This design was run with a modified .lib file in place of the original IHP SG13G2 PDK's. Gate delays, capacitances and power were changed (see the excerpt below), so these are not the results of the original IHP SG13G2. The PDK's .lef, .gds and wire RC files are unchanged.

<file path="src/rtl/ecc_pkg.sv">
// Shared definitions for the PROM ECC path.
// Holds the scheduler FSM encoding, the codeword and data widths, and the
// Golay(24,12) parity-column constants. The encoder and any checking model
// or future decoder all read these constants from this one place.
package ecc_pkg;

    localparam int DW   = 12;
    localparam int CW_W = 24;

    typedef enum logic [1:0] {
        ST_IDLE = 2'd0,
        ST_ENC  = 2'd1,
        ST_OUT  = 2'd2
    } state_t;

    // BIk selects the data bits that feed parity bit k-1.
    // The B matrix is symmetric, so BIk is also the parity contribution of
    // data bit k-1 on its own.
    localparam logic [DW-1:0] BI1  = 12'hB71;
    localparam logic [DW-1:0] BI2  = 12'hDB8;
    localparam logic [DW-1:0] BI3  = 12'hADC;
    localparam logic [DW-1:0] BI4  = 12'h96E;
    localparam logic [DW-1:0] BI5  = 12'h8B7;
    localparam logic [DW-1:0] BI6  = 12'hC5B;
    localparam logic [DW-1:0] BI7  = 12'hE2D;
    localparam logic [DW-1:0] BI8  = 12'hF16;
    localparam logic [DW-1:0] BI9  = 12'hB8B;
    localparam logic [DW-1:0] BI10 = 12'hDC5;
    localparam logic [DW-1:0] BI11 = 12'hEE2;
    localparam logic [DW-1:0] BI12 = 12'h7FF;

    function automatic logic [DW-1:0] golay_parity(input logic [DW-1:0] d);
        logic [DW-1:0] p;
        p[0]  = ^(d & BI1);
        p[1]  = ^(d & BI2);
        p[2]  = ^(d & BI3);
        p[3]  = ^(d & BI4);
        p[4]  = ^(d & BI5);
        p[5]  = ^(d & BI6);
        p[6]  = ^(d & BI7);
        p[7]  = ^(d & BI8);
        p[8]  = ^(d & BI9);
        p[9]  = ^(d & BI10);
        p[10] = ^(d & BI11);
        p[11] = ^(d & BI12);
        return p;
    endfunction

endpackage

</file>
<file path="src/rtl/ecc_encode.sv">
// Registered Golay(24,12) parity generator.
// Ports:
//   CLK    - clock, rising edge
//   DATA   - 12-bit data word
//   PARITY - 12-bit parity of DATA, registered (one cycle latency)
module ecc_encode
    import ecc_pkg::*;
(
    input  logic          CLK,
    input  logic [DW-1:0] DATA,
    output logic [DW-1:0] PARITY
);

    // Parity is recomputed every cycle. The scheduler holds DATA steady from
    // ENC through OUT, so PARITY stays valid for the whole output phase.
    always_ff @(posedge CLK) begin
        PARITY <= golay_parity(DATA);
    end

endmodule

</file>
<file path="src/rtl/ecc_enc_sched.sv">
// Two-source scheduler in front of one shared Golay(24,12) encoder.
// Each word is taken through IDLE -> ENC -> OUT, so one word is in flight at
// most. Grants between sources are round-robin, and a saturating count of
// delivered words is kept per source.
// Ports:
//   CLK, RST             - clock and synchronous active-high reset
//   REQx_VLD/DATA/RDY    - source x word handshake (RDY only in IDLE)
//   CW_VLD/CW/CW_SRC     - codeword {PARITY, DATA} and its source index
//   CW_RDY               - downstream accept
//   CNT0/CNT1            - saturating count of codewords delivered per source
module ecc_enc_sched
    import ecc_pkg::*;
#(
    parameter int CNT_W = 16
) (
    input  logic             CLK,
    input  logic             RST,
    input  logic             REQ0_VLD,
    input  logic [DW-1:0]    REQ0_DATA,
    output logic             REQ0_RDY,
    input  logic             REQ1_VLD,
    input  logic [DW-1:0]    REQ1_DATA,
    output logic             REQ1_RDY,
    output logic             CW_VLD,
    output logic [CW_W-1:0]  CW,
    output logic             CW_SRC,
    input  logic             CW_RDY,
    output logic [CNT_W-1:0] CNT0,
    output logic [CNT_W-1:0] CNT1
);

    state_t            r_state;
    state_t            w_next;
    logic [DW-1:0]     r_dreg;
    logic              r_src;
    logic              r_last;
    logic [CNT_W-1:0]  r_cnt0;
    logic [CNT_W-1:0]  r_cnt1;
    logic [DW-1:0]     w_parity;
    logic              w_gnt0;
    logic              w_gnt1;
    logic              w_xfer;

    function automatic logic [CNT_W-1:0] sat_inc(input logic [CNT_W-1:0] c);
        return (&c) ? c : c + 1'b1;
    endfunction

    ecc_encode u_enc (
        .CLK    (CLK),
        .DATA   (r_dreg),
        .PARITY (w_parity)
    );

    always_ff @(posedge CLK) begin
        if (RST) begin
            r_state <= ST_IDLE;
        end else begin
            r_state <= w_next;
        end
    end

    always_comb begin
        w_next = r_state;
        w_gnt0 = 1'b0;
        w_gnt1 = 1'b0;
        case (r_state)
            ST_IDLE: begin
                // On a tie the source not served last wins; r_last=1 means
                // source 1 went last.
                if (REQ0_VLD && REQ1_VLD) begin
                    w_gnt0 = r_last;
                    w_gnt1 = !r_last;
                end else begin
                    w_gnt0 = REQ0_VLD;
                    w_gnt1 = REQ1_VLD;
                end
                if (w_gnt0 || w_gnt1) begin
                    w_next = ST_ENC;
                end
            end
            ST_ENC: begin
                w_next = ST_OUT;
            end
            ST_OUT: begin
                if (CW_RDY) begin
                    w_next = ST_IDLE;
                end
            end
            default: begin
                w_next = ST_IDLE;
            end
        endcase
    end

    // Reset masks the handshake and output strobes so nothing is accepted
    // or delivered in a reset cycle.
    assign REQ0_RDY = w_gnt0 && !RST;
    assign REQ1_RDY = w_gnt1 && !RST;
    assign CW_VLD   = (r_state == ST_OUT) && !RST;
    assign w_xfer   = CW_VLD && CW_RDY;
    // Zero while idle so the bus never carries X before the first encode.
    assign CW       = CW_VLD ? {w_parity, r_dreg} : '0;
    assign CW_SRC   = r_src;
    assign CNT0     = r_cnt0;
    assign CNT1     = r_cnt1;

    always_ff @(posedge CLK) begin
        if (RST) begin
            r_dreg <= '0;
            r_src  <= 1'b0;
            r_last <= 1'b1;
            r_cnt0 <= '0;
            r_cnt1 <= '0;
        end else begin
            if (w_gnt0 || w_gnt1) begin
                r_dreg <= w_gnt1 ? REQ1_DATA : REQ0_DATA;
                r_src  <= w_gnt1;
                r_last <= w_gnt1;
            end
            if (w_xfer) begin
                if (r_src) begin
                    r_cnt1 <= sat_inc(r_cnt1);
                end else begin
                    r_cnt0 <= sat_inc(r_cnt0);
                end
            end
        end
    end

endmodule
</file>
<file path="config.mk">
export PLATFORM = ihp-sg13g2
export DESIGN_NAME = ecc_enc_sched
export DESIGN_NICKNAME = d
export VERILOG_FILES = /design/src/rtl/ecc_pkg.sv /design/src/rtl/ecc_encode.sv /design/src/rtl/ecc_enc_sched.sv
export SDC_FILE = /design/constraint.sdc
export NUM_CORES = 1
export LEC_CHECK = 0
export ABC_AREA = 1
export ABC_CLOCK_PERIOD_IN_PS = 3200
export BUFFER_PORTS_ARGS = -buffer_cell sg13g2_buf_4
export CORE_AREA = 18 18 142 175
export CTS_BUF_LIST = sg13g2_buf_4
export DETAILED_ROUTE_END_ITERATION = 8
export DIE_AREA = 0 0 160 193
export GPL_ROUTABILITY_DRIVEN = 0
export HOLD_SLACK_MARGIN = 0.02
export LIB_FILES = /design/modified/sg13g2_stdcell_typ_1p20V_25C.lib
export SLEW_MARGIN = 0
export SYNTH_ARGS = -nofsm -noshare
export SYNTH_HDL_FRONTEND = slang
export SYNTH_HIERARCHICAL = 1
export SYNTH_SLANG_ARGS = --single-unit
</file>
<file path="constraint.sdc">
create_clock -name CLK -period 3.2 [get_ports CLK]
set_input_delay 0.64 -clock CLK [delete_from_list [all_inputs] [get_ports CLK]]
set_output_delay 0.64 -clock CLK [all_outputs]
set_load 0.02 [all_outputs]
</file>
<file path="ihp-sg13g2_excerpts/config.mk">
# Some lines of ihp-sg13g2/config.mk
# The design's config.mk overrides what is set with ?=.
export DONT_USE_CELLS += \
sg13g2_lgcp_1 \
sg13g2_sighold \
sg13g2_slgcp_1 \
sg13g2_dfrbp_2
export IO_PLACER_V ?= Metal2
export IO_PLACER_H ?= Metal3
export MIN_ROUTING_LAYER    ?= Metal2
export MAX_ROUTING_LAYER    ?= Metal5
</file>
<file path="ihp-sg13g2_excerpts/tech.lef">
# Some lines of ihp-sg13g2/lef/sg13g2_tech.lef
LAYER Metal2
  TYPE ROUTING ;
  DIRECTION VERTICAL ;
  PITCH 0.48 ;
  WIDTH 0.20 ;
END Metal2
LAYER Metal3
  TYPE ROUTING ;
  DIRECTION HORIZONTAL ;
  PITCH 0.42 ;
  WIDTH 0.20 ;
END Metal3
LAYER Metal4
  TYPE ROUTING ;
  DIRECTION VERTICAL ;
  PITCH 0.48 ;
  WIDTH 0.20 ;
END Metal4
LAYER Metal5
  TYPE ROUTING ;
  DIRECTION HORIZONTAL ;
  PITCH 0.42 ;
  WIDTH 0.20 ;
END Metal5
# Some lines of ihp-sg13g2/lef/sg13g2_stdcell.lef
SITE CoreSite
  CLASS CORE ;
  SIZE 0.48 BY 3.78 ;
END CoreSite
</file>
<file path="ihp-sg13g2_excerpts/setRC.tcl">
# Some lines of ihp-sg13g2/setRC.tcl
# Resistance in kohm and capacitance in pF, per um of wire. Final timing uses extracted values instead.
set_layer_rc -layer Metal2 -resistance 2.53519E-03 -capacitance 1.69121E-04
set_layer_rc -layer Metal3 -resistance 1.54329E-03 -capacitance 1.82832E-04
set_layer_rc -layer Metal4 -resistance 6.31424E-04 -capacitance 1.66454E-04
set_layer_rc -layer Metal5 -resistance 6.84051E-04 -capacitance 8.57431E-05
set_wire_rc -signal -resistance 2.07259E-03 -capacitance 1.73072E-04
set_wire_rc -clock -resistance 2.48603E-03 -capacitance 1.44812E-04
</file>
<file path="ihp-sg13g2_excerpts/modified/cells.lib">
/* modified .lib (not the original values) */
/* An excerpt, not the whole library; the values are the modified ones that the flow read. It holds,
   for a selection of cell families, the type with the most total area after synthesis of the first
   run. It also covers part of the worst setup path after layout of the first run. Some of that
   path's arcs have their delay table, with only the index points near the path's slews and loads.
   The other tables are samples, cut to their first index points. Other cells, attributes and tables
   are omitted. */
/* /design/modified/sg13g2_stdcell_typ_1p20V_25C.lib (modified) */
library (sg13g2_stdcell_typ_1p20V_25C) {
  delay_model : table_lookup;
  capacitive_load_unit (1,pf);
  leakage_power_unit : "1pW";
  time_unit : "1ns";
  voltage_unit : "1V";
  nom_voltage : 1.2;
  power_lut_template (POWER_7x7ds1) {
    variable_1 : input_transition_time;
    variable_2 : total_output_net_capacitance;
  }
  lu_table_template (TIMING_DELAY_7x7ds1) {
    variable_1 : input_net_transition;
    variable_2 : total_output_net_capacitance;
  }
  power_lut_template (passive_POWER_7x1ds1) {
    variable_1 : input_transition_time;
  }
  cell (sg13g2_a21oi_1) {
    area : 9.072;
    cell_leakage_power : 51.5147;
    pin (Y) {
      direction : "output";
      function : "!((A1*A2)+B1)";
      timing () {
        related_pin : "A1";
        timing_sense : negative_unate;
        timing_type : combinational;
        cell_fall (TIMING_DELAY_7x7ds1) {
          index_1 ("0.0186, 0.0966");
          index_2 ("0.001, 0.0234, 0.039");
          values ( \
            "0.0584411, 0.19873, 0.293488", \
            "0.101576, 0.260905, 0.356519" \
          );
        }
      }
    }
    pin (A1) {
      direction : "input";
      capacitance : 0.00364684;
      rise_capacitance : 0.00361296;
      fall_capacitance : 0.00368072;
    }
    pin (A2) {
      direction : "input";
      capacitance : 0.00368988;
      rise_capacitance : 0.00374594;
      fall_capacitance : 0.00363382;
    }
    pin (B1) {
      direction : "input";
      capacitance : 0.00348273;
      rise_capacitance : 0.00356805;
      fall_capacitance : 0.00339743;
    }
  }
  cell (sg13g2_and3_1) {
    area : 12.7008;
    cell_leakage_power : 89.4638;
    pin (X) {
      direction : "output";
      function : "(A*B*C)";
      timing () {
        related_pin : "A";
        timing_sense : positive_unate;
        timing_type : combinational;
        cell_rise (TIMING_DELAY_7x7ds1) {
          index_1 ("0.0186, 0.0966, 0.174");
          index_2 ("0.001, 0.0234, 0.039");
          values ( \
            "0.151033, 0.278053, 0.351911", \
            "0.204456, 0.332334, 0.406676", \
            "0.243346, 0.373803, 0.448182" \
          );
        }
      }
    }
    pin (A) {
      direction : "input";
      capacitance : 0.00263715;
      rise_capacitance : 0.00262974;
      fall_capacitance : 0.00264454;
    }
    pin (B) {
      direction : "input";
      capacitance : 0.00261499;
      rise_capacitance : 0.00265879;
      fall_capacitance : 0.00257118;
    }
    pin (C) {
      direction : "input";
      capacitance : 0.00262338;
      rise_capacitance : 0.00267967;
      fall_capacitance : 0.00256708;
    }
  }
  cell (sg13g2_buf_1) {
    area : 7.2576;
    cell_leakage_power : 69.4997;
    pin (X) {
      direction : "output";
      function : "A";
    }
    pin (A) {
      direction : "input";
      capacitance : 0.0027387;
      rise_capacitance : 0.0027742;
      fall_capacitance : 0.0027032;
    }
  }
  cell (sg13g2_buf_2) {
    area : 9.072;
    pin (X) {
      direction : "output";
      function : "A";
      timing () {
        related_pin : "A";
        timing_sense : positive_unate;
        timing_type : combinational;
        cell_fall (TIMING_DELAY_7x7ds1) {
          index_1 ("0.0186, 0.0966");
          index_2 ("0.001, 0.0468");
          values ( \
            "0.105613, 0.212043", \
            "0.168379, 0.277058" \
          );
        }
      }
    }
    pin (A) {
      direction : "input";
      capacitance : 0.0031693;
      rise_capacitance : 0.00322223;
      fall_capacitance : 0.00311638;
    }
  }
  cell (sg13g2_dfrbpq_1) {
    area : 48.9888;
    cell_leakage_power : 255.258;
    pin (Q) {
      direction : "output";
      function : "IQ";
    }
    pin (CLK) {
      direction : "input";
      capacitance : 0.00282507;
      rise_capacitance : 0.00302874;
      fall_capacitance : 0.00258746;
      internal_power () {
        rise_power (passive_POWER_7x1ds1) {
          index_1 ("0.0186, 0.0966, 0.174");
          values ( \
            "0.00718042, 0.00692933, 0.00694648" \
          );
        }
      }
    }
    pin (D) {
      direction : "input";
      capacitance : 0.00144801;
      rise_capacitance : 0.00143772;
      fall_capacitance : 0.00145831;
    }
    pin (RESET_B) {
      direction : "input";
      capacitance : 0.00518839;
      rise_capacitance : 0.00519852;
      fall_capacitance : 0.00517995;
    }
    ff (IQ,IQN) {
      clear : "RESET_B'";
      clocked_on : "CLK";
      next_state : "D";
    }
  }
  cell (sg13g2_dfrbpq_2) {
    area : 50.8032;
    pin (Q) {
      direction : "output";
      function : "IQ";
      timing () {
        related_pin : "CLK";
        timing_sense : non_unate;
        timing_type : rising_edge;
        cell_rise (TIMING_DELAY_7x7ds1) {
          index_1 ("0.0186, 0.0966");
          index_2 ("0.001, 0.0468, 0.078");
          values ( \
            "0.27634, 0.394754, 0.466627", \
            "0.338296, 0.456695, 0.528513" \
          );
        }
      }
    }
    pin (CLK) {
      direction : "input";
      capacitance : 0.00283464;
      rise_capacitance : 0.00303865;
      fall_capacitance : 0.00259662;
    }
    pin (D) {
      direction : "input";
      capacitance : 0.00145175;
      rise_capacitance : 0.0014416;
      fall_capacitance : 0.0014619;
    }
    pin (RESET_B) {
      direction : "input";
      capacitance : 0.00523333;
      rise_capacitance : 0.0052439;
      fall_capacitance : 0.00522453;
    }
    ff (IQ,IQN) {
      clear : "RESET_B'";
      clocked_on : "CLK";
      next_state : "D";
    }
  }
  cell (sg13g2_inv_1) {
    area : 5.4432;
    cell_leakage_power : 52.2927;
    pin (Y) {
      direction : "output";
      function : "!(A)";
    }
    pin (A) {
      direction : "input";
      capacitance : 0.00243733;
      rise_capacitance : 0.00248132;
      fall_capacitance : 0.00239335;
    }
  }
  cell (sg13g2_inv_2) {
    area : 7.2576;
    pin (Y) {
      direction : "output";
      function : "!(A)";
      timing () {
        related_pin : "A";
        timing_sense : negative_unate;
        timing_type : combinational;
        cell_fall (TIMING_DELAY_7x7ds1) {
          index_1 ("0.0966, 0.174");
          index_2 ("0.001, 0.0468");
          values ( \
            "0.0530381, 0.181736", \
            "0.0665914, 0.234344" \
          );
        }
      }
    }
    pin (A) {
      direction : "input";
      capacitance : 0.00482365;
      rise_capacitance : 0.00490994;
      fall_capacitance : 0.00473735;
    }
  }
  cell (sg13g2_nand2_1) {
    area : 7.2576;
    cell_leakage_power : 67.4338;
    pin (Y) {
      direction : "output";
      function : "!(A*B)";
      internal_power () {
        related_pin : "B";
        rise_power (POWER_7x7ds1) {
          index_1 ("0.0186, 0.0966, 0.174");
          index_2 ("0.001, 0.0234, 0.039");
          values ( \
            "0.00172634, 0.00185691, 0.00183506", \
            "0.00159133, 0.00173643, 0.00174103", \
            "0.00169429, 0.00168186, 0.0017147" \
          );
        }
      }
    }
    pin (A) {
      direction : "input";
      capacitance : 0.0024819;
      rise_capacitance : 0.00251777;
      fall_capacitance : 0.00244603;
    }
    pin (B) {
      direction : "input";
      capacitance : 0.00256118;
      rise_capacitance : 0.00266259;
      fall_capacitance : 0.00245977;
    }
  }
  cell (sg13g2_nand2_2) {
    area : 10.8864;
    pin (Y) {
      direction : "output";
      function : "!(A*B)";
      timing () {
        related_pin : "A";
        timing_sense : negative_unate;
        timing_type : combinational;
        cell_rise (TIMING_DELAY_7x7ds1) {
          index_1 ("0.174, 0.3294");
          index_2 ("0.001, 0.0468, 0.078");
          values ( \
            "0.0795535, 0.270519, 0.353834", \
            "0.0973688, 0.357479, 0.46243" \
          );
        }
      }
    }
    pin (A) {
      direction : "input";
      capacitance : 0.00480879;
      rise_capacitance : 0.00488843;
      fall_capacitance : 0.00472917;
    }
    pin (B) {
      direction : "input";
      capacitance : 0.00491329;
      rise_capacitance : 0.00511899;
      fall_capacitance : 0.0047076;
    }
  }
  cell (sg13g2_nor2_1) {
    area : 7.2576;
    cell_leakage_power : 63.0219;
    pin (Y) {
      direction : "output";
      function : "!(A+B)";
    }
    pin (A) {
      direction : "input";
      capacitance : 0.0031319;
      rise_capacitance : 0.00310255;
      fall_capacitance : 0.00316126;
    }
    pin (B) {
      direction : "input";
      capacitance : 0.00300663;
      rise_capacitance : 0.00308255;
      fall_capacitance : 0.0029307;
    }
  }
  cell (sg13g2_nor2b_2) {
    area : 12.7008;
    pin (Y) {
      direction : "output";
      function : "!(A+!B_N)";
      timing () {
        related_pin : "A";
        timing_sense : negative_unate;
        timing_type : combinational;
        cell_rise (TIMING_DELAY_7x7ds1) {
          index_1 ("0.0966, 0.174, 0.3294");
          index_2 ("0.001, 0.0468, 0.078");
          values ( \
            "0.0928626, 0.36606, 0.529528", \
            "0.111683, 0.426838, 0.592637", \
            "0.137834, 0.531532, 0.714648" \
          );
        }
      }
    }
    pin (A) {
      direction : "input";
      capacitance : 0.0058418;
      rise_capacitance : 0.00600282;
      fall_capacitance : 0.00568079;
    }
    pin (B_N) {
      direction : "input";
      capacitance : 0.00276088;
      rise_capacitance : 0.00280677;
      fall_capacitance : 0.002715;
    }
  }
  cell (sg13g2_o21ai_1) {
    area : 9.072;
    cell_leakage_power : 53.1888;
    pin (Y) {
      direction : "output";
      function : "!((A1+A2)*B1)";
      timing () {
        related_pin : "A1";
        timing_sense : negative_unate;
        timing_type : combinational;
        cell_rise (TIMING_DELAY_7x7ds1) {
          index_1 ("0.0186, 0.0966, 0.174");
          index_2 ("0.001, 0.0234");
          values ( \
            "0.107615, 0.360039", \
            "0.153511, 0.412212", \
            "0.183353, 0.456862" \
          );
        }
      }
    }
    pin (A1) {
      direction : "input";
      capacitance : 0.00276467;
      rise_capacitance : 0.00284063;
      fall_capacitance : 0.00268871;
    }
    pin (A2) {
      direction : "input";
      capacitance : 0.00273929;
      rise_capacitance : 0.00289258;
      fall_capacitance : 0.002586;
    }
    pin (B1) {
      direction : "input";
      capacitance : 0.0026319;
      rise_capacitance : 0.00270569;
      fall_capacitance : 0.0025581;
    }
  }
  cell (sg13g2_or2_1) {
    area : 9.072;
    cell_leakage_power : 103.406;
    pin (X) {
      direction : "output";
      function : "(A+B)";
    }
    pin (A) {
      direction : "input";
      capacitance : 0.00214781;
      rise_capacitance : 0.00213959;
      fall_capacitance : 0.00215603;
    }
    pin (B) {
      direction : "input";
      capacitance : 0.00199849;
      rise_capacitance : 0.0020436;
      fall_capacitance : 0.00195338;
    }
  }
  cell (sg13g2_or2_2) {
    area : 10.8864;
    pin (X) {
      direction : "output";
      function : "(A+B)";
      timing () {
        related_pin : "B";
        timing_sense : positive_unate;
        timing_type : combinational;
        cell_fall (TIMING_DELAY_7x7ds1) {
          index_1 ("0.0186, 0.0966, 0.174, 0.3294");
          index_2 ("0.001, 0.0468");
          values ( \
            "0.123365, 0.208206", \
            "0.160444, 0.245549", \
            "0.190636, 0.277269", \
            "0.237456, 0.327753" \
          );
        }
      }
    }
    pin (A) {
      direction : "input";
      capacitance : 0.0021368;
      rise_capacitance : 0.0021266;
      fall_capacitance : 0.002147;
    }
    pin (B) {
      direction : "input";
      capacitance : 0.00198676;
      rise_capacitance : 0.00203235;
      fall_capacitance : 0.00194116;
    }
  }
  cell (sg13g2_tiehi) {
    area : 7.2576;
    cell_leakage_power : 24.3878;
    pin (L_HI) {
      direction : "output";
      function : "1";
    }
  }
  cell (sg13g2_xnor2_1) {
    area : 14.5152;
    cell_leakage_power : 83.7498;
    pin (Y) {
      direction : "output";
      function : "!(A^B)";
      timing () {
        related_pin : "A";
        timing_sense : non_unate;
        timing_type : combinational;
        cell_rise (TIMING_DELAY_7x7ds1) {
          index_1 ("0.0186, 0.0966, 0.174");
          index_2 ("0.001, 0.0234");
          values ( \
            "0.101177, 0.346732", \
            "0.152404, 0.406564", \
            "0.184228, 0.458243" \
          );
        }
      }
      internal_power () {
        related_pin : "B";
        rise_power (POWER_7x7ds1) {
          index_1 ("0.0186, 0.0966, 0.174");
          index_2 ("0.001, 0.0234, 0.039");
          values ( \
            "0.00668191, 0.00665414, 0.00650255", \
            "0.00639867, 0.0065311, 0.00649892", \
            "0.00640336, 0.00654281, 0.00649662" \
          );
        }
      }
    }
    pin (A) {
      direction : "input";
      capacitance : 0.00652128;
      rise_capacitance : 0.00655978;
      fall_capacitance : 0.00648278;
    }
    pin (B) {
      direction : "input";
      capacitance : 0.00590244;
      rise_capacitance : 0.00592715;
      fall_capacitance : 0.00587773;
    }
  }
}
</file>
(results with the modified .lib)
# Use of the excerpt's cells after synthesis of the first run
# synth_cells_by_type
cell	count	total_area_um2
dfrbpq_1	60	2939.3
nand2_1	114	827.4
xnor2_1	33	479.0
inv_1	55	299.4
a21oi_1	27	244.9
nor2_1	31	225.0
o21ai_1	22	199.6
buf_1	13	94.3
or2_1	9	81.6
or2_2	3	32.7
nand2_2	2	21.8
inv_2	2	14.5
tiehi	2	14.5
and3_1	1	12.7
nor2b_2	1	12.7
other types (12)	105	1012.4
total	480	6511.9

# Worst setup path after layout of the first run, arc by arc
# Loads are pin plus wire capacitance. Wire resistance can move a delay away from a plain table lookup.
# layout_launch
kind	reg2reg
launch_clock_arrival_ns	0.5650
# layout_arcs
cell	pins	edges	wire_delay_in_ns	input_transition_ns	fanout	load_cap_pF	cell_delay_ns	t_out_ns
dfrbpq_2	CLK -> Q	rise -> rise	0.0000	0.0764	5	0.0231	0.3792	0.9441
nand3_1	C -> Y	rise -> fall	0.0004	0.0967	2	0.0133	0.2660	1.2105
nor2b_2	A -> Y	fall -> rise	0.0001	0.2303	3	0.0133	0.2134	1.4240
nand3_1	C -> Y	rise -> fall	0.0001	0.1809	2	0.0108	0.2774	1.7015
nand2b_1	A_N -> Y	fall -> fall	0.0001	0.2133	3	0.0094	0.2630	1.9646
or2_2	B -> X	fall -> fall	0.0000	0.1370	3	0.0184	0.2087	2.1734
nor2_2	B -> Y	fall -> rise	0.0003	0.0605	3	0.0120	0.1432	2.3169
nand3_1	C -> Y	rise -> fall	0.0002	0.1478	2	0.0100	0.2547	2.5718
nand2_2	A -> Y	fall -> rise	0.0001	0.1896	5	0.0293	0.2032	2.7751
inv_2	A -> Y	rise -> fall	0.0003	0.1676	4	0.0141	0.1126	2.8880
buf_2	A -> X	fall -> fall	0.0001	0.0793	6	0.0237	0.2078	3.0959
nand2_1	A -> Y	fall -> rise	0.0006	0.0851	1	0.0061	0.0985	3.1950
a21oi_1	A1 -> Y	rise -> fall	0.0001	0.0841	1	0.0023	0.1039	3.2990
# layout_capture
arrival_ns	3.2990
t_required_ns	3.5642
path_slack_ns	0.2652

(results with the modified .lib)
==> results.tsv, run 1 <==
metric	value	unit
ant diodes	0	
Root Driver	buf_4	
number of port buffers	88	
final number of hold-violating endpoints	0	
Clock Latency Late Sink	0.57	ns
Clock Power Share	25.5	%
fin util	45.1	%
worst IR drop on VDD	3140	uV
most common flop cell mapped by yosys	dfrbpq_1	
Yosys warnings	4	
Die W	160	um
Seq/Total Area, Yosys	45.1	%
worst reg2reg path depth	12	
r2r endpoint	CNT1[2]	
failing checks	max-fanout violations	
FF+latch count, synth	60	
Critical Path RT	3.56	ns
core area	19100	um^2
hold path cells	3	
fmax	341	MHz
Setup CP Type	register to register	
number of top-level pins	89	
share of post-route cells with drive strength above 1	19.2	%
synth unique cells	27	
Worst setup EP type	register	
Sum Neg Setup Slack	0	ns
Synth Cell Area	6510	um^2
Lkg Pwr	316	nW
Total GRT Usage	5.96	%
worst reg-to-reg setup slack	0.27	ns
tightest hold margin	0.462	ns
commonest non-fill, non-tap cell in the layout	nand2_1	
Rows	41	
Max Slew Vio Count	0	
number of CTS-inserted buffers	17	
Rel. slew slack	82.1	%
final setup violation count	0	
max cap viols	0	
sw frac	26.1	%
WHS Endpoint	r_state[1]	
tap cells	0	
nets@finish	687	
DR iter-0 viols	197	
DR pass1 iterations	4	
commonest non-fill, non-tap cells in the layout	nand2_1 (113), buf_4 (106), tiehi (60), dfrbpq_1 (57), inv_1 (57)	
Syn Area/Cell	13.6	um^2
CTS H-tree depth	4	
power density cells	165	nW/um^2
top cell type's share of synthesized area	45.1	%
final non-filler cell total	660	
WL/cell	20.0	um
Period minus WS final	2.93	ns
Detail Route Antenna Nets	0	
starting density of the core	34.1	%
vias in the first global route	3462	
Clock transition at path regs	0.08	ns
Num Clock Sinks	60	
CTS tree	built	
Clock Path Buffers	2	
Area Growth Syn to Fin	32.4	%
post-synth top area cell	dfrbpq_1	
DP HPWL	10800	um
largest net degree at the start of global routing	17	
vias per cell	5.08	
status	finished with violations	
first-pass GRT wire length	20900	um
Detailed Route WL	13200	um
origin of the critical flop-to-flop path	CNT1[1]	
Net Switching	0.371	mW
Seq pwr share	54.0	%
CP startpoint kind	register	
fin crit share	91.7	%
Vias	3355	
CP Max Fanout	6	
Placed Cells	633	
Fillers	1195	
slew at the pin closest to its max-slew limit	0.448	ns
Synth area leaders	dfrbpq_1 (45%), nand2_1 (13%), xnor2_1 (7.4%)	
DRC viols	0	
combinational power share	20.4	%
Mapped Cells	480	
initial antenna violation count	0	
pins over their fanout limit	1	
Die Footprint	30900	um^2
Internal	1.05	mW
die height	193	um
crit path DAT	3.30	ns
Total Power	1.42	mW
HP Start	CW_RDY	
total grt overflow	0	
HP Class	primary input to register	
Worst Skew	0.0116	ns
final cells by class:
| class | instances | area, um^2 | share of cell area, % |
|---|---|---|---|
| Clock inverter | 4 | 21.8 | 0.252 |
| Multi-Input combinational cell | 347 | 3140 | 36.4 |
| Timing Repair Buffer | 115 | 1520 | 17.6 |
| Inverter | 57 | 318 | 3.68 |
| Tie cell | 60 | 435 | 5.05 |
| Sequential cell | 60 | 2940 | 34.1 |
| Clock buffer | 17 | 247 | 2.86 |
cells by family (layout without fill, tap and decap cells):
family                    after synthesis  after routing  synth area share [%]
DFF                                    60             60                  45.1
xor gates and xnor gates               34             34                  7.58
and+or+nand+nor                       264            264                  33.6
buffers and inverters                  71            193                  6.63
other                                   2             60                 0.223
AOI/OAI and AO/OA                      49             49                  6.83
worst max-delay path by stage:
stage	startpoint	to	cells past startpoint
detailed placement	CNT0[0]	CNT0[12]	11
finish	CNT1[1]	CNT1[2]	12
global route	CNT1[1]	CNT1[6]	12
CTS	CNT0[0]	CNT0[12]	11
floorplan	RST	CW[15]	4
global placement	RST	CW[0]	6
registers in the layout, summed over array words and instances, names as in the netlist:
signal and count:
u_enc/PARITY 12, CNT0 16, r_last 1, r_dreg 12, CW_SRC 1, CNT1 16
r_state 2
worst max-delay path: stages, from the launching register on:
cell and delay [ns]:
dfrbpq_2 0.38, nand3_1 0.27, nor2b_2 0.21, nand3_1 0.28
nand2b_1 0.26, or2_2 0.21, nor2_2 0.14, nand3_1 0.25
nand2_2 0.20, inv_2 0.11, buf_2 0.21, nand2_1 0.10
a21oi_1 0.10
routing by layer:
| metal | track usage (%) | routed length, um |
|---|---|---|
| Metal5 | 0 | 0 |
| Metal4 | 0 | 218 |
| Metal3 | 9.28 | 5690 |
| Metal2 | 15.4 | 7260 |
power groups by stage:
stage	Sequential, mW	Clock, mW	Combinational (mW)
global route	0.774	0.412	0.331
CTS	0.770	0.381	0.291
finish	0.769	0.363	0.291
global placement	0.785	0	0.284
floorplan	0.776	0	0.210
detailed placement	0.785	0	0.290
what timing repair did:
item | 4_1_cts | 5_1_grt
gates cloned | 0 | 0
pin swaps | 0 | 4
endpoints found under the setup margin | 2 | 37
resized for setup | 1 | 10
hold buffers | 0 | 0
setup buffers | 0 | 6
hold endpoints to repair | 0 | 0
Yosys cell counts, types with 2 or more instances:
cell type  number
or2_2           3
nor2b_1        13
nand2_2         2
buf_1          13
or4_1           3
nand2_1       114
tiehi           2
nand4_1         4
nand3_1        40
inv_2           2
dfrbpq_1       60
nand2b_1       34
nor2_1         31
nand3b_1        3
nor3_1          3
a21oi_1        27
or2_1           9
o21ai_1        22
xnor2_1        33
inv_1          55
stage by stage:
stage          setup slack (ns)  instance area (um^2)
6_report                  0.265                  8620
5_1_grt                 -0.0290                  8620
4_1_cts                  0.0301                  8520
3_5_place_dp             0.0775                  8250
3_3_place_gp              0.310                  8250
2_1_floorplan             0.302                  6930
No activity file was read; power rests on OpenSTA's default activity.
==> run 2, diff against run 1 <==
--- a/config.mk
+++ b/config.mk
@@ -5,13 +5,12 @@
 export SDC_FILE = /design/constraint.sdc
 export NUM_CORES = 1
 export LEC_CHECK = 0
-export ABC_AREA = 1
 export ABC_CLOCK_PERIOD_IN_PS = 3200
 export BUFFER_PORTS_ARGS = -buffer_cell sg13g2_buf_4
-export CORE_AREA = 18 18 142 175
+export CORE_AREA = 18 18 138 170
 export CTS_BUF_LIST = sg13g2_buf_4
 export DETAILED_ROUTE_END_ITERATION = 8
-export DIE_AREA = 0 0 160 193
+export DIE_AREA = 0 0 156 188
 export GPL_ROUTABILITY_DRIVEN = 0
 export HOLD_SLACK_MARGIN = 0.02
 export LIB_FILES = /design/modified/sg13g2_stdcell_typ_1p20V_25C.lib
(results with the modified .lib)
==> run 2 against run 1 <==
- utilization is 1.2 points higher
- critical endpoint is now CW[5]
- the flow still finishes with violations (max-fanout violations)
- total power down 0.34%
- combinational power fell by 7.9%
- largest power group unchanged
- clock-buffer cell count is the same
- sequential power is 2% higher
- largest cell class unchanged
==> results.tsv, run 2 <==
metric	value	unit
cell repeated most along the worst path	buf_2	
HP Start	RST	
FF+latch count, synth	60	
Rows	39	
RSZ-0062 raised after global routing	no	
sw frac	26.1	%
pins over their fanout limit	1	
synth unique cells	28	
CP startpoint kind	register	
final setup violation count	0	
Detail Route Antenna Nets	0	
CP Launch Point	r_state[1]	
Worst setup EP type	output pin	
ant diodes	0	
tap cells	0	
Syn Area/Cell	16.6	um^2
starting density of the core	34.7	%
commonest non-fill, non-tap cell in the layout	buf_4	
Area Growth Syn to Fin	33.5	%
largest net degree at the start of global routing	17	
Total GRT Usage	6.08	%
max cap viols	0	
WL/cell	23.2	um
total grt overflow	0	
number of top-level pins	89	
Seq/Total Area, Yosys	48.1	%
fmax	343	MHz
origin of the critical flop-to-flop path	CNT1[6]	
number of CTS-inserted buffers	17	
Critical Path RT	2.56	ns
grt Metal4 use	0	%
final number of hold-violating endpoints	0	
top cell type's share of synthesized area	48.1	%
post-synth top area cell	dfrbpq_1	
Max Slew Vio Count	0	
Fillers	1101	
combinational power share	18.9	%
most common flop cell mapped by yosys	dfrbpq_1	
Detailed Route WL	12600	um
Net Switching	0.370	mW
Internal	1.05	mW
HP Class	primary input to register	
CP max stage delay	0.38	ns
CTS H-tree depth	4	
DRC viols	0	
Period minus WS final	2.92	ns
Clock transition at path regs	0.08	ns
power density cells	174	nW/um^2
Sum Neg Setup Slack	0	ns
GR peak layer	Metal2	
fin crit share	91.2	%
Lkg Pwr	282	nW
nets@finish	571	
Rel. slew slack	76.6	%
DR pass1 iterations	4	
Metal2 Resource Use GR	16.3	%
DP HPWL	10400	um
Cell Area, Placed	7860	um^2
die height	188	um
Design Area, Final	8160	um^2
vias per cell	5.24	
Clock Latency Late Sink	0.58	ns
commonest non-fill, non-tap cells in the layout	buf_4 (106), tiehi (60), dfrbpq_1 (59), nor2_1 (54), xnor2_1 (50)	
Die Footprint	29300	um^2
worst reg-to-reg setup slack	0.59	ns
Synth area leaders	dfrbpq_1 (48%), xnor2_1 (12%), nor2_1 (6.4%)	
Metal3 Usage GRT	8.77	%
Root Driver	buf_4	
number of port buffers	88	
DR iter-0 viols	112	
worst IR drop on VDD	3370	uV
hold path cells	2	
slew at the pin closest to its max-slew limit	0.587	ns
Synth top cells by count	dfrbpq_1 (60), nor2_1 (54), xnor2_1 (50), and2_1 (30), a21oi_1 (23)	
Yosys warnings	4	
Die W	156	um
top-count cell post-synth	dfrbpq_1	
vias in the first global route	2950	
initial antenna violation count	0	
Mapped Cells	368	
share of post-route cells with drive strength above 1	21.0	%
CTS tree	built	
Clock Path Buffers	2	
core area	17600	um^2
Synth Cell Area	6110	um^2
first-pass GRT wire length	19800	um
Vias	2852	
status	finished with violations	
Setup CP Type	register to output pin	
Num Clock Sinks	60	
Clock Power Share	26.0	%
worst reg2reg path depth	5	
tightest hold margin	0.326	ns
critical-path cell list	inv_1 > nor3_2 > buf_2 > buf_2 > and2_1 > buf_4	
Seq pwr share	55.1	%
Worst Skew	0.00650	ns
failing checks	max-fanout violations	
CP Max Fanout	8	
slowest stage cell, crit path	dfrbpq_1	
crit path DAT	2.28	ns
==> run 2: changes by cell type after synthesis, moves of 15 or more <==
cell,previous run,this run
and2_1,1,30
xnor2_1,33,50
nand3_1,40,10
inv_1,55,12
nor2_1,31,54
nor3_1,3,18
nand2_1,114,15
nand2b_1,34,2
==> run 2: final cells by class <==
class,instances,area (um^2),share of cell area (%)
clock buffer,17,247,3.02
clock inverter,4,21.8,0.267
inverter,12,65.3,0.800
multi-input combinational,280,3000,36.7
sequential,60,2940,36.0
tie,60,435,5.34
timing repair buffer,111,1460,17.8
==> run 2: cells by family after synthesis <==
family | count (synthesis) | synth area share, %
muxes | 14 | 4.16
other | 2 | 0.237
and+or+nand+nor | 167 | 24.8
buffers and inverters | 26 | 2.79
AOI/OAI and AO/OA | 42 | 6.35
DFF | 60 | 48.1
xor gates and xnor gates | 57 | 13.5
==> run 2: power by group through the flow <==
| stage | Sequential, mW | Combinational, mW | Clock, mW |
|---|---|---|---|
| floorplan | 0.787 | 0.193 | 0 |
| global placement | 0.797 | 0.260 | 0 |
| detailed placement | 0.798 | 0.267 | 0 |
| CTS | 0.782 | 0.268 | 0.385 |
| global route | 0.788 | 0.296 | 0.416 |
| finish | 0.781 | 0.268 | 0.369 |
==> run 2: worst paths after layout <==
check | to
setup reg to reg | CNT1[0]
hold / removal | r_state[1]
hold reg to reg | CNT0[4]
setup / recovery | CW[5]
==> run 2: per-layer routing <==
layer	share of wire (%)	wire, um
Metal5	0	0
Metal3	39	4890
Metal2	61	7660
Metal4	0.61	77
==> run 2: what timing repair did <==
item	in CTS	in global routing
setup endpoints to repair	0	18
hold buffers	0	0
gates resized for setup	0	5
setup buffers	0	2
==> run 2: worst max-delay path, delay by kind of cell, from the launching register on <==
family / cells / cell delay (ns)
buf+inv: 4 / 0.91
flops: 1 / 0.38
simple gates: 2 / 0.43
==> run 2: metrics by stage <==
stage,std cells,setup slack (ns),utilization (%),power [mW]
4_1_cts,542,0.0214,46.1,1.43
3_5_place_dp,521,0.403,44.6,1.06
3_3_place_gp,521,0.560,44.6,1.06
6_report,544,0.281,46.3,1.42
5_1_grt,544,0.0878,46.3,1.50
2_1_floorplan,426,0.685,-,0.979
==> run 3, diff against run 2 <==
--- a/config.mk
+++ b/config.mk
@@ -7,14 +7,13 @@
 export LEC_CHECK = 0
 export ABC_CLOCK_PERIOD_IN_PS = 3200
 export BUFFER_PORTS_ARGS = -buffer_cell sg13g2_buf_4
-export CORE_AREA = 18 18 138 170
+export CORE_AREA = 18 18 152 155
 export CTS_BUF_LIST = sg13g2_buf_4
 export DETAILED_ROUTE_END_ITERATION = 8
-export DIE_AREA = 0 0 156 188
+export DIE_AREA = 0 0 170 173
 export GPL_ROUTABILITY_DRIVEN = 0
 export HOLD_SLACK_MARGIN = 0.02
 export LIB_FILES = /design/modified/sg13g2_stdcell_typ_1p20V_25C.lib
-export SLEW_MARGIN = 0
 export SYNTH_ARGS = -nofsm -noshare
 export SYNTH_HDL_FRONTEND = slang
 export SYNTH_HIERARCHICAL = 1
(results with the modified .lib)
==> run 3 against run 2 <==
- the flow still finishes with violations (max-fanout violations)
- sequential cell count did not move
- sequential power rose by 0.5%
- critical endpoint is now CW[4]
- sequential share of layout area barely moved
- cell area fell by 0.18%
- via count fell by 1.5%
- critical path type unchanged
- highest routed layer unchanged
- combinational power fell by 2%
==> results.tsv, run 3 (same netlist as run 2, synthesis figures left out) <==
metric	value	unit
largest net degree at the start of global routing	17	
number of top-level pins	89	
Max Slew Vio Count	0	
share of post-route cells with drive strength above 1	20.8	%
commonest non-fill, non-tap cell in the layout	buf_4	
Clock Latency Late Sink	0.56	ns
Root Driver	buf_4	
CP startpoint kind	register	
final setup violation count	0	
max cap viols	0	
Total GRT Usage	5.82	%
Die Footprint	29400	um^2
Worst path depth	5	
Detail Route Antenna Nets	0	
core area	18200	um^2
worst reg-to-reg setup slack	0.59	ns
number of port buffers	88	
r2r endpoint	u_enc/PARITY[11]	
Total Power	1.41	mW
crit path DAT	2.28	ns
DR iter-0 viols	100	
Clock transition at path regs	0.08	ns
Rows	36	
Sum Neg Setup Slack	0	ns
Num Clock Sinks	60	
worst IR drop on VDD	2860	uV
fin crit share	91.3	%
number of CTS-inserted buffers	17	
CTS H-tree depth	4	
critical-path cell list	nor3_2 > buf_2 > buf_1 > and2_1 > buf_4	
Rel. slew slack	76.4	%
Critical Path RT	2.56	ns
Die W	170	um
HP Start	RST	
fin util	44.9	%
nets@finish	570	
Setup CP Type	register to output pin	
Worst setup EP type	output pin	
starting density of the core	33.7	%
RSZ-0062 raised after global routing	no	
failing checks	max-fanout violations	
Vias	2808	
die height	173	um
HP Class	primary input to register	
commonest non-fill, non-tap cells in the layout	buf_4 (105), dfrbpq_1 (60), tiehi (60), nor2_1 (54), xnor2_1 (50)	
pins over their fanout limit	1	
Period minus WS final	2.92	ns
WL Metal2	7250	um
power density cells	173	nW/um^2
DRC viols	0	
CP Launch Point	r_state[0]	
Area Growth Syn to Fin	33.3	%
DR pass1 iterations	4	
slowest stage cell, crit path	dfrbpq_1	
fmax	342	MHz
Metal4 Routed Length	212	um
total grt overflow	0	
CP endpoint	CW[4]	
Buf/Inv on CP	3	
Metal3 wire length	4900	um
origin of the critical flop-to-flop path	r_dreg[4]	
highest metal used	Metal4	
Detailed Route WL	12400	um
Worst Skew	0.00795	ns
tap cells	0	
final number of hold-violating endpoints	0	
first-pass GRT wire length	19300	um
CTS tree	built	
Clock Path Buffers	2	
WL/cell	22.8	um
CP top delay family	buffers and inverters	
vias in the first global route	2962	
initial antenna violation count	0	
Post-CTS Hold Buffers	0	
ant diodes	0	
CP max stage delay	0.46	ns
worst reg2reg path depth	4	
vias per cell	5.17	
DP HPWL	9970	um
status	finished with violations	
slew at the pin closest to its max-slew limit	0.593	ns
Lkg Pwr	299	nW
CP Max Fanout	8	
run 3: power breakdown:
part	switching, mW	internal, mW
clock network	0.185	0.178
logic	0.136	0.126
registers	0.0426	0.743
run 3: worst min path at each step:
stage,end,cells after the start
finish,CW_SRC,2
global route,CW_SRC,2
CTS,CW_SRC,2
detailed placement,CNT0[4],2
global placement,CNT0[4],2
floorplan,r_last,2
run 3: layer usage:
layer   up-vias  global-route usage, %
Metal1     1569                      -
Metal2     1208                   15.5
Metal3       31                   8.36
Metal4        0                  0.212
Metal5        -                      0
run 3: timing repair:
item | in CTS | in global routing
gates resized for setup | 0 | 3
setup buffers | 0 | 2
endpoints found under the setup margin | 0 | 21
run 3: area by class of cell:
cell class	count	area [um^2]
Tie cell	60	435
Clock inverter	4	21.8
Timing Repair Buffer	110	1440
Sequential cell	60	2940
Clock buffer	17	247
Multi-Input combinational cell	280	3000
Inverter	12	65.3
Fill cell	1109	10000
run 3: through the flow:
stage                     cell area (um^2)  hold WS [ns]  worst slack, ns  std cells
after CTS                             8120         0.323           0.0230        541
after detailed placement              7850         0.542            0.333        520
final                                 8150         0.358            0.279        543
after global placement                7850         0.531            0.408        520
after floorplan                       6530         0.534            0.685        426
after global routing                  8150         0.308           0.0788        543
